`src/rtl/ser_pkg.sv`:
```
// Shared types and helpers for the frame serializer.
package ser_pkg;

  typedef enum logic [1:0] {
    IDLE,
    SHIFT,
    PARITY
  } ser_state_t;

  localparam int unsigned SER_DEFAULT_WIDTH = 8;

  // Counter must reach WIDTH, so it needs one more code than WIDTH-1.
  function automatic int unsigned ser_cnt_w(input int unsigned width);
    return $clog2(width + 1);
  endfunction

endpackage

```
`src/rtl/ser_hold_reg.sv`:
```
// One-word holding buffer between the valid/ready input and the shifter.
module ser_hold_reg
  import ser_pkg::*;
#(
  parameter int unsigned WIDTH = SER_DEFAULT_WIDTH
) (
  input  logic             clk,
  input  logic             reset,
  input  logic [WIDTH-1:0] din_i,
  input  logic             din_valid_i,
  input  logic             take_i,
  output logic             din_ready_o,
  output logic [WIDTH-1:0] hold_o,
  output logic             hold_full_o
);

  logic [WIDTH-1:0] hold_q, hold_d;
  logic             full_q, full_d;

  // Registers only; deliberately no path from din_valid_i.
  assign din_ready_o = !full_q && !reset;
  assign hold_o      = hold_q;
  assign hold_full_o = full_q;

  always_comb begin
    hold_d = hold_q;
    full_d = full_q;
    if (take_i) begin
      full_d = 1'b0;
    end
    if (din_valid_i && din_ready_o) begin
      hold_d = din_i;
      full_d = 1'b1;
    end
  end

  always_ff @(posedge clk or posedge reset) begin
    if (reset) begin
      hold_q <= '0;
      full_q <= 1'b0;
    end else begin
      hold_q <= hold_d;
      full_q <= full_d;
    end
  end

endmodule

```
`src/rtl/frame_serializer.sv`:
```
// MSB-first parallel-to-serial front end for the sequence detector.
// Define SER_PARITY_EN to append an even-parity bit after each word.
module frame_serializer
  import ser_pkg::*;
#(
  parameter int unsigned WIDTH    = SER_DEFAULT_WIDTH,
  parameter logic        IDLE_BIT = 1'b0
) (
  input  logic             clk,
  input  logic             reset,
  input  logic [WIDTH-1:0] din,
  input  logic             din_valid,
  output logic             din_ready,
  output logic             x,
  output logic             x_valid,
  output logic             frame_start
);

  localparam int unsigned     CntW    = ser_cnt_w(WIDTH);
  localparam logic [CntW-1:0] CntOne  = CntW'(1);
  localparam logic [CntW-1:0] CntLast = CntW'(WIDTH);

  ser_state_t       state_q, state_d;
  logic [CntW-1:0]  cnt_q, cnt_d;
  // MSB goes straight to x on load, so only the remaining bits are kept.
  logic [WIDTH-2:0] shreg_q, shreg_d;
  logic             x_q, x_d;
  logic             x_valid_q, x_valid_d;
  logic             fs_q, fs_d;
  logic             take;
  logic             reload_chk;
  logic [WIDTH-1:0] hold;
  logic             hold_full;
`ifdef SER_PARITY_EN
  logic             par_q, par_d;
`endif

  ser_hold_reg #(
    .WIDTH(WIDTH)
  ) u_hold (
    .clk        (clk),
    .reset      (reset),
    .din_i      (din),
    .din_valid_i(din_valid),
    .take_i     (take),
    .din_ready_o(din_ready),
    .hold_o     (hold),
    .hold_full_o(hold_full)
  );

  always_comb begin
    state_d    = state_q;
    cnt_d      = cnt_q;
    shreg_d    = shreg_q;
    x_d        = x_q;
    x_valid_d  = x_valid_q;
    fs_d       = 1'b0;
    take       = 1'b0;
    reload_chk = 1'b0;
`ifdef SER_PARITY_EN
    par_d      = par_q;
`endif
    case (state_q)
      IDLE: reload_chk = 1'b1;
      SHIFT: begin
        if (cnt_q != CntLast) begin
          x_d     = shreg_q[WIDTH-2];
          shreg_d = shreg_q << 1;
          cnt_d   = cnt_q + CntOne;
        end else begin
`ifdef SER_PARITY_EN
          state_d   = PARITY;
          x_d       = par_q;
          x_valid_d = 1'b1;
`else
          reload_chk = 1'b1;
`endif
        end
      end
`ifdef SER_PARITY_EN
      PARITY: reload_chk = 1'b1;
`endif
      default: state_d = IDLE;
    endcase

    // End of a word (or idle): pull the next word in on this same edge.
    if (reload_chk) begin
      if (hold_full) begin
        take      = 1'b1;
        shreg_d   = hold[WIDTH-2:0];
        x_d       = hold[WIDTH-1];
        x_valid_d = 1'b1;
        fs_d      = 1'b1;
        cnt_d     = CntOne;
        state_d   = SHIFT;
`ifdef SER_PARITY_EN
        par_d     = ^hold;
`endif
      end else begin
        x_d       = IDLE_BIT;
        x_valid_d = 1'b0;
        cnt_d     = '0;
        state_d   = IDLE;
      end
    end
  end

  always_ff @(posedge clk or posedge reset) begin
    if (reset) begin
      state_q   <= IDLE;
      cnt_q     <= '0;
      shreg_q   <= '0;
      x_q       <= IDLE_BIT;
      x_valid_q <= 1'b0;
      fs_q      <= 1'b0;
`ifdef SER_PARITY_EN
      par_q     <= 1'b0;
`endif
    end else begin
      state_q   <= state_d;
      cnt_q     <= cnt_d;
      shreg_q   <= shreg_d;
      x_q       <= x_d;
      x_valid_q <= x_valid_d;
      fs_q      <= fs_d;
`ifdef SER_PARITY_EN
      par_q     <= par_d;
`endif
    end
  end

  assign x           = x_q;
  assign x_valid     = x_valid_q;
  assign frame_start = fs_q;

endmodule

```
`config.mk`:
```
export PLATFORM = ihp-sg13g2
export DESIGN_NAME = frame_serializer
export DESIGN_NICKNAME = d
export VERILOG_FILES = /design/src/rtl/ser_pkg.sv /design/src/rtl/ser_hold_reg.sv /design/src/rtl/frame_serializer.sv
export SDC_FILE = /design/constraint.sdc
export NUM_CORES = 1
export LEC_CHECK = 0
export ABC_AREA = 1
export BUFFER_PORTS_ARGS = -buffer_cell sg13g2_buf_2
export CAP_MARGIN = 20
export CORE_MARGIN = 25
export CORE_UTILIZATION = 52
export CTS_BUF_LIST = sg13g2_buf_8
export DETAILED_ROUTE_END_ITERATION = 6
export PLACE_DENSITY = 0.87
export SYNTH_ARGS = -nofsm -noshare
export SYNTH_HDL_FRONTEND = slang
export SYNTH_SLANG_ARGS = --single-unit
```
`constraint.sdc`:
```
create_clock -name clk -period 0.8 [get_ports clk]
set_input_delay 0.16 -clock clk [delete_from_list [all_inputs] [get_ports clk]]
set_output_delay 0.16 -clock clk [all_outputs]
set_load 0.02 [all_outputs]
```
==> flow_metrics.tcl, run 1 <==
set metrics [dict create \
    first_iter_violations 39 \
    power.density_mw_per_mm2 1823 \
    hold_buffers 0 \
    rr_endpoint "x" \
    start_util 0.5446 \
    leakage_nw 100.2 \
    vias 751 \
    slew_headroom 0.9095 \
    nWellTaps 0 \
    status "finished clean" \
    fin_skew_ns 0.0008608 \
    ys_seq_area_frac 0.5765 \
    hold_viol 0 \
    grtUsageTotal 0.03500 \
    cts_sinks 24 \
    r2r_slack_ns 0.01 \
    path_cells "inv_4, nor2_2, nand2_2, nand2_2, buf_8, nand3_1, nand2_1" \
    p_int_mw 3.370 \
    insertedDiodeCount 0 \
    slowest_delay_ns 0.19 \
    min-delay-start "din[2]" \
    grt_overflow_total 0 \
    globalplace.congestion 0.4580 \
    post-dp-hpwl_mm 2.402 \
    drive_gt1_frac 0.4627 \
    end_kind "flop" \
    combPwrFrac 0.270 \
    grt_start_max_net_pins 9 \
    min_period_ns 0.7854 \
    ys_warn_count 1 \
    cts_buffers 5 \
    rsz0062_at_grt "yes" \
    antenna_found_initial 0 \
    maxCapViolCount 0 \
    ys_seq_elements 24 \
    cts_max_level 2 \
    routed_wl_mm 3.014 \
    syn_inst 107 \
    cpMaxStageDelayCell "dfrbpq_2" \
    switching_power_mw 1.090 \
    die_area_mm2 0.01268 \
    synth.distinct_cells 17 \
    reg2reg_depth 7 \
    netlist_area_mm2 0.002039 \
    worstReg2RegStart "cnt_q[3]" \
    wl_per_cell_um 22.49 \
    pwr-share-clk 0.163 \
    core.rowCount 16 \
    die_x_um 112.6 \
    crit_arrival_ns 0.81 \
    cts_tree "built" \
    finalNetCount 147 \
    power_mw 4.460 \
    p_seq_frac 0.566 \
    max_freq_ghz 1.273 \
    dr.pass1.iters 2 \
    fp.dieH_um 112.6 \
    drc_errors 0 \
    setup_viol 0 \
    hold_path_class "in -> reg" \
    cp.required_ns 0.82 \
    worst_hold_path.num_cells 2 \
    cts_buffer_depth 2 \
    area_growth_pct 19.93 \
    synth_fp_nets 118 \
    drv_fanout 0 \
    tightest_slew_ns 0.2269 \
    io_buffers 14 \
    grt_pass1_vias 763 \
    grt_pass1_wl_mm 4.672 \
    ant_nets 0 \
    fin_crit_sh 0.9818 \
    core_mm2 0.003745 \
    viasPerCell 5.604 \
    path_clk_slew_ns 0.03 \
    clock-root-buffer "buf_8" \
    whs_endpoint "u_hold.hold_o[2]" \
    clk_latency_ns 0.14 \
    ir_worst_vdd_mv 17.09 \
    critPathKind "reg -> reg" \
    avgSynthCellArea_um2 19.06 \
    path_common_cell "nand2_2" \
    drv_slew 0 \
    fin_util 0.6531 \
    crit_path_start_kind "flop" \
    cp_max_fo 7 \
    io_pins 15 \
    power.share.switching 0.2444 \
]
-- sequential cells by signal, summed over array words and instances (netlist names) --
register / flops
u_hold.hold_o: 8
x_valid: 1
cnt_q: 4
state_q: 1
u_hold.hold_full_o: 1
x: 1
shreg_q: 7
frame_start: 1
-- logic make-up (layout without fill, tap and decap cells) --
family,Yosys count,count (layout),share of synthesized area
and+or+nand+nor,58,58,0.2607
DFF,24,24,0.5765
buffers and inverters,11,38,0.06139
muxes,8,8,0.07118
AOI/OAI and AO/OA,5,5,0.02311
xor gates and xnor gates,1,1,0.007118
-- through the flow --
| step | hold WS [ns] | instances | area, um2 | TNS (ns) | worst slack (ns) |
|---|---|---|---|---|---|
| after floorplan | 0.2696 | 107 | 2039 | 0 | 0.02296 |
| after global placement | 0.2745 | 128 | 2244 | 0 | 0.05518 |
| after detailed placement | 0.2901 | 128 | 2244 | 0 | 0.006216 |
| after CTS | 0.2049 | 134 | 2370 | 0 | 0.007000 |
| after global routing | 0.2057 | 134 | 2446 | -0.2257 | -0.04154 |
| final | 0.2103 | 134 | 2446 | 0 | 0.01456 |
-- Yosys cell counts --
master | n | share of area
a21oi_1 | 2 | 0.0089
a22oi_1 | 1 | 0.0053
buf_4 | 2 | 0.014
buf_8 | 2 | 0.023
dfrbpq_1 | 24 | 0.58
inv_1 | 5 | 0.013
inv_4 | 2 | 0.011
mux2_1 | 8 | 0.071
nand2_1 | 20 | 0.071
nand2_2 | 4 | 0.021
nand3_1 | 8 | 0.036
nor2_1 | 3 | 0.011
nor2_2 | 10 | 0.053
nor2b_2 | 6 | 0.037
nor3_1 | 7 | 0.031
o21ai_1 | 2 | 0.0089
xnor2_1 | 1 | 0.0071
-- worst max-delay path, delay by kind of cell (launching register included) --
family,cells,cell delay (ns)
AND/OR/NAND/NOR,5,0.35
flip-flops,1,0.19
buffers and inverters,2,0.14
-- area by class of cell --
type	instances	area [um2]
sequential	24	1183
fill	187	1299
clock buffer	5	117.9
multi-input combinational	72	792.9
inverter	7	48.99
timing repair buffer	26	303.0
-- cell usage in the layout (no fill, tap or decap) --
cell and count:
mux2_1 8, o21ai_1 2, nor2_2 10, nand2_1 17, inv_1 5, nand2_2 7, dfrbpq_2 4, nor3_2 6
buf_2 15, nor3_1 1, a21oi_1 2, buf_4 3, buf_8 9, inv_4 2, nand3_1 8, xnor2_1 1
dfrbpq_1 20, nor2b_2 6, a22oi_1 1, nor2_1 3, buf_1 4
-- worst max-delay path by stage --
stage                     depth (start not counted)        from    endpoint
final                                             7    cnt_q[3]           x
after global routing                              5  state_q[0]  shreg_q[6]
after CTS                                         7    cnt_q[3]           x
after detailed placement                          7    cnt_q[3]           x
after global placement                            8    cnt_q[3]  shreg_q[2]
after floorplan                                   1       reset    cnt_q[0]
-- routing by layer --
metal / vias up / track usage / wire (um)
Metal5: - / 0 / 0
Metal4: 0 / 0 / 8
Metal3: 2 / 0.05313 / 1218
Metal2: 326 / 0.09146 / 1787
Metal1: 423 / - / -
-- timing repair --
| action | in CTS | in global routing |
|---|---|---|
| pin swaps | 0 | 4 |
| setup endpoints to repair | 1 | 10 |
| hold endpoints to repair | 0 | 0 |
| resized for setup | 0 | 14 |
| setup buffers | 1 | 0 |
-- power by group through the flow --
stage	Clock, mW	Sequential [mW]	Combinational, mW
5_1_grt	0.787	2.57	1.32
4_1_cts	0.745	2.51	1.11
3_5_place_dp	0	2.52	1.10
6_report	0.727	2.53	1.21
3_3_place_gp	0	2.50	1.05
2_1_floorplan	0	2.50	0.781
Note: power is estimated with default switching activity, not from simulation.
==> run 2: changes to the inputs <==
- ABC_AREA: 1 -> 0
- CORE_AREA: not set -> 25 25 88 91
- CORE_MARGIN: 25 -> not set
- CORE_UTILIZATION: 52 -> not set
- DIE_AREA: not set -> 0 0 113 116
- PLACE_DENSITY: 0.87 -> 0.82
==> run 2 against run 1 <==
Highest routed layer unchanged. Sequential cell count stayed put. Total power is 4.0% lower. The run now ends with setup timing unresolved. Clock skew hardly changed. Combinational power is 11% lower. Register-to-register slack worse by 0.07 ns. Largest cell class unchanged.
==> flow_metrics.tcl, run 2 <==
set metrics [dict create \
    clock-root-buffer "buf_8" \
    antenna_found_initial 0 \
    switching_power_mw 0.8494 \
    start_util 0.4588 \
    crit_arrival_ns 0.88 \
    routed_wl_mm 2.692 \
    synth_top_area_frac 0.6391 \
    power.share.switching 0.1983 \
    drc_errors 0 \
    leakage_nw 127.2 \
    grt_start_max_net_pins 9 \
    rr_endpoint "shreg_q[4]" \
    cp.required_ns 0.82 \
    maxCapViolCount 0 \
    fin_skew_ns 0.001133 \
    setup_ws_ns -0.05644 \
    ir_worst_vdd_mv 12.46 \
    vias 604 \
    cts_tree "built" \
    crit_path_start_kind "flop" \
    post-dp-hpwl_mm 2.088 \
    synth.distinct_cells 19 \
    pre_cts_ws_ns -0.05662 \
    ys.flop_type "dfrbpq_1" \
    nWellTaps 0 \
    fp.dieH_um 116 \
    cp_max_fo 7 \
    fin_crit_sh 1.071 \
    core_mm2 0.004010 \
    p_seq_frac 0.569 \
    ys_seq_elements 24 \
    max_freq_ghz 1.168 \
    viasPerCell 5.645 \
    synth_fp_nets 83 \
    netlist_area_mm2 0.001840 \
    ys_top_cells_by_area "dfrbpq_1, mux2_1, mux2_2" \
    wl_per_cell_um 25.16 \
    largest_reg_flops 8 \
    die_area_mm2 0.01311 \
    hold_viol 0 \
    crit_start "cnt_q[2]" \
    status "finished with violations" \
    cts_max_level 2 \
    cpMaxStageDelayCell "dfrbpq_2" \
    hold_buffers 0 \
    tightest_slew_ns 0.1198 \
    insertedDiodeCount 0 \
    crit_family "flip-flops" \
    dr.pass1.iters 4 \
    grtUsageTotal 0.03139 \
    fin_cells 107 \
    io_buffers 14 \
    finalNetCount 117 \
    setup-tns-final_ns -0.4990 \
    min_period_ns 0.8564 \
    reg2reg_depth 4 \
    first_iter_violations 43 \
    cts_buffer_depth 2 \
    r2r_slack_ns -0.06 \
    final_cell_mix "dfrbpq_1, mux2_1, buf_2" \
    ys_warn_count 1 \
    cts_sinks 24 \
    io_pins 15 \
    slew_headroom 0.9522 \
    pwr-share-clk 0.179 \
    grt_pass1_wl_mm 4.392 \
    metal4_usage 0 \
    cts_buffers 5 \
    cp_num_buf_inv 1 \
    syn_inst 72 \
    hold_path_class "in -> reg" \
    drv_fanout 0 \
    p_int_mw 3.433 \
    avgSynthCellArea_um2 25.55 \
    power.density_mw_per_mm2 1914 \
    grt_use_metal2 0.08333 \
    area_growth_pct 21.60 \
    synth.largest_area_cell "dfrbpq_1" \
    worst_hold_path.num_cells 3 \
    grt_pass1_vias 672 \
    drive_gt1_frac 0.3271 \
    globalplace.congestion 0.4829 \
    top_usage_layer "Metal2" \
    path_clk_slew_ns 0.03 \
    whs_endpoint "u_hold.hold_full_o" \
    end_kind "flop" \
    yosysMostFrequentCell "dfrbpq_1" \
    combPwrFrac 0.252 \
    violations "setup timing" \
    synth.top_cells.by_count "dfrbpq_1, mux2_1, and2_1, mux2_2, nand2_1" \
    core.rowCount 17 \
    clk_latency_ns 0.14 \
    die_x_um 113 \
    min-delay-start "din_valid" \
    rsz0062_at_grt "yes" \
    path_cells "or2_1, o21ai_1, buf_4, mux2_2" \
    ys_seq_area_frac 0.6391 \
    layout_commonest_cell "dfrbpq_1" \
    worstReg2RegStart "cnt_q[2]" \
    grt_overflow_total 0 \
    setup_viol 12 \
    slowest_delay_ns 0.18 \
    use_metal3 0.04591 \
    drv_slew 0 \
    placed_cells 97 \
    critPathKind "reg -> reg" \
    ant_nets 0 \
]
run 2: cell count changes after synthesis, moves of 5 or more:
cell / before / now
and2_1: 0 / 5
nand3_1: 8 / 0
nor2b_2: 6 / 0
nor3_1: 7 / 1
mux2_1: 8 / 20
nand2_1: 20 / 3
nor2_2: 10 / 0
run 2: area by class of cell:
type,count,area (um2)
repair buffers,29,284.9
clock inverters,3,16.33
multi-input cells,44,626.0
inverters,2,10.89
flip-flops and latches,24,1181
clock buffers,5,117.9
fillers,208,1773
run 2: power groups by stage:
stage | Clock (mW) | Sequential (mW) | Combinational (mW)
after detailed placement | 0 | 2.46 | 1.06
after global routing | 0.836 | 2.49 | 1.18
after global placement | 0 | 2.45 | 1.02
after CTS | 0.783 | 2.45 | 1.09
final | 0.767 | 2.44 | 1.08
after floorplan | 0 | 2.46 | 0.719
run 2: how the worst max path moves through the flow:
stage                                    end  slack [ns]  cells past startpoint
after floorplan                      x_valid       -0.15                      4
after CTS                         shreg_q[2]       -0.06                      4
after global placement            shreg_q[4]       -0.04                      4
after detailed placement  u_hold.hold_full_o       -0.06                      5
final                             shreg_q[4]       -0.06                      4
after global routing              shreg_q[2]       -0.12                      4
run 2: logic make-up after synthesis:
kind of cell              Yosys count  share of synthesized area
AOI/OAI and AO/OA                   5                    0.02562
and+or+nand+nor                    14                    0.06706
DFF                                24                     0.6391
buffers and inverters               4                    0.02268
muxes                              23                     0.2298
xor gates and xnor gates            2                    0.01578
run 2: stage by stage:
stage / power, mW / hold slack (ns) / instance area (um2) / utilization
after floorplan: 3.183 / 0.2811 / 1845 / -
after global placement: 3.464 / 0.2996 / 2083 / 0.5195
after detailed placement: 3.522 / 0.3104 / 2083 / 0.5195
after CTS: 4.317 / 0.2006 / 2234 / 0.5570
after global routing: 4.508 / 0.2046 / 2237 / 0.5579
final: 4.283 / 0.2053 / 2237 / 0.5579
run 2: tightest hold or removal path, delay by kind of cell:
family	cells	cell delay, ns
AOI/OAI and AO/OA	1	0.05
buffers and inverters	1	0.06
and+or+nand+nor	1	0.04
run 2: metal layers:
layer   share of wire  up-vias  routed length (um)
Metal5              0        -                   0
Metal4          0.026        0                  69
Metal3           0.40       15                1079
Metal2           0.57      251                1544
Metal1              -      338                   -
run 2: timing repair:
item | in CTS | in global routing
endpoints found under the setup margin | 11 | 22
pin swaps | 0 | 0
gates cloned | 0 | 0
setup buffers | 2 | 0
resized for setup | 1 | 1
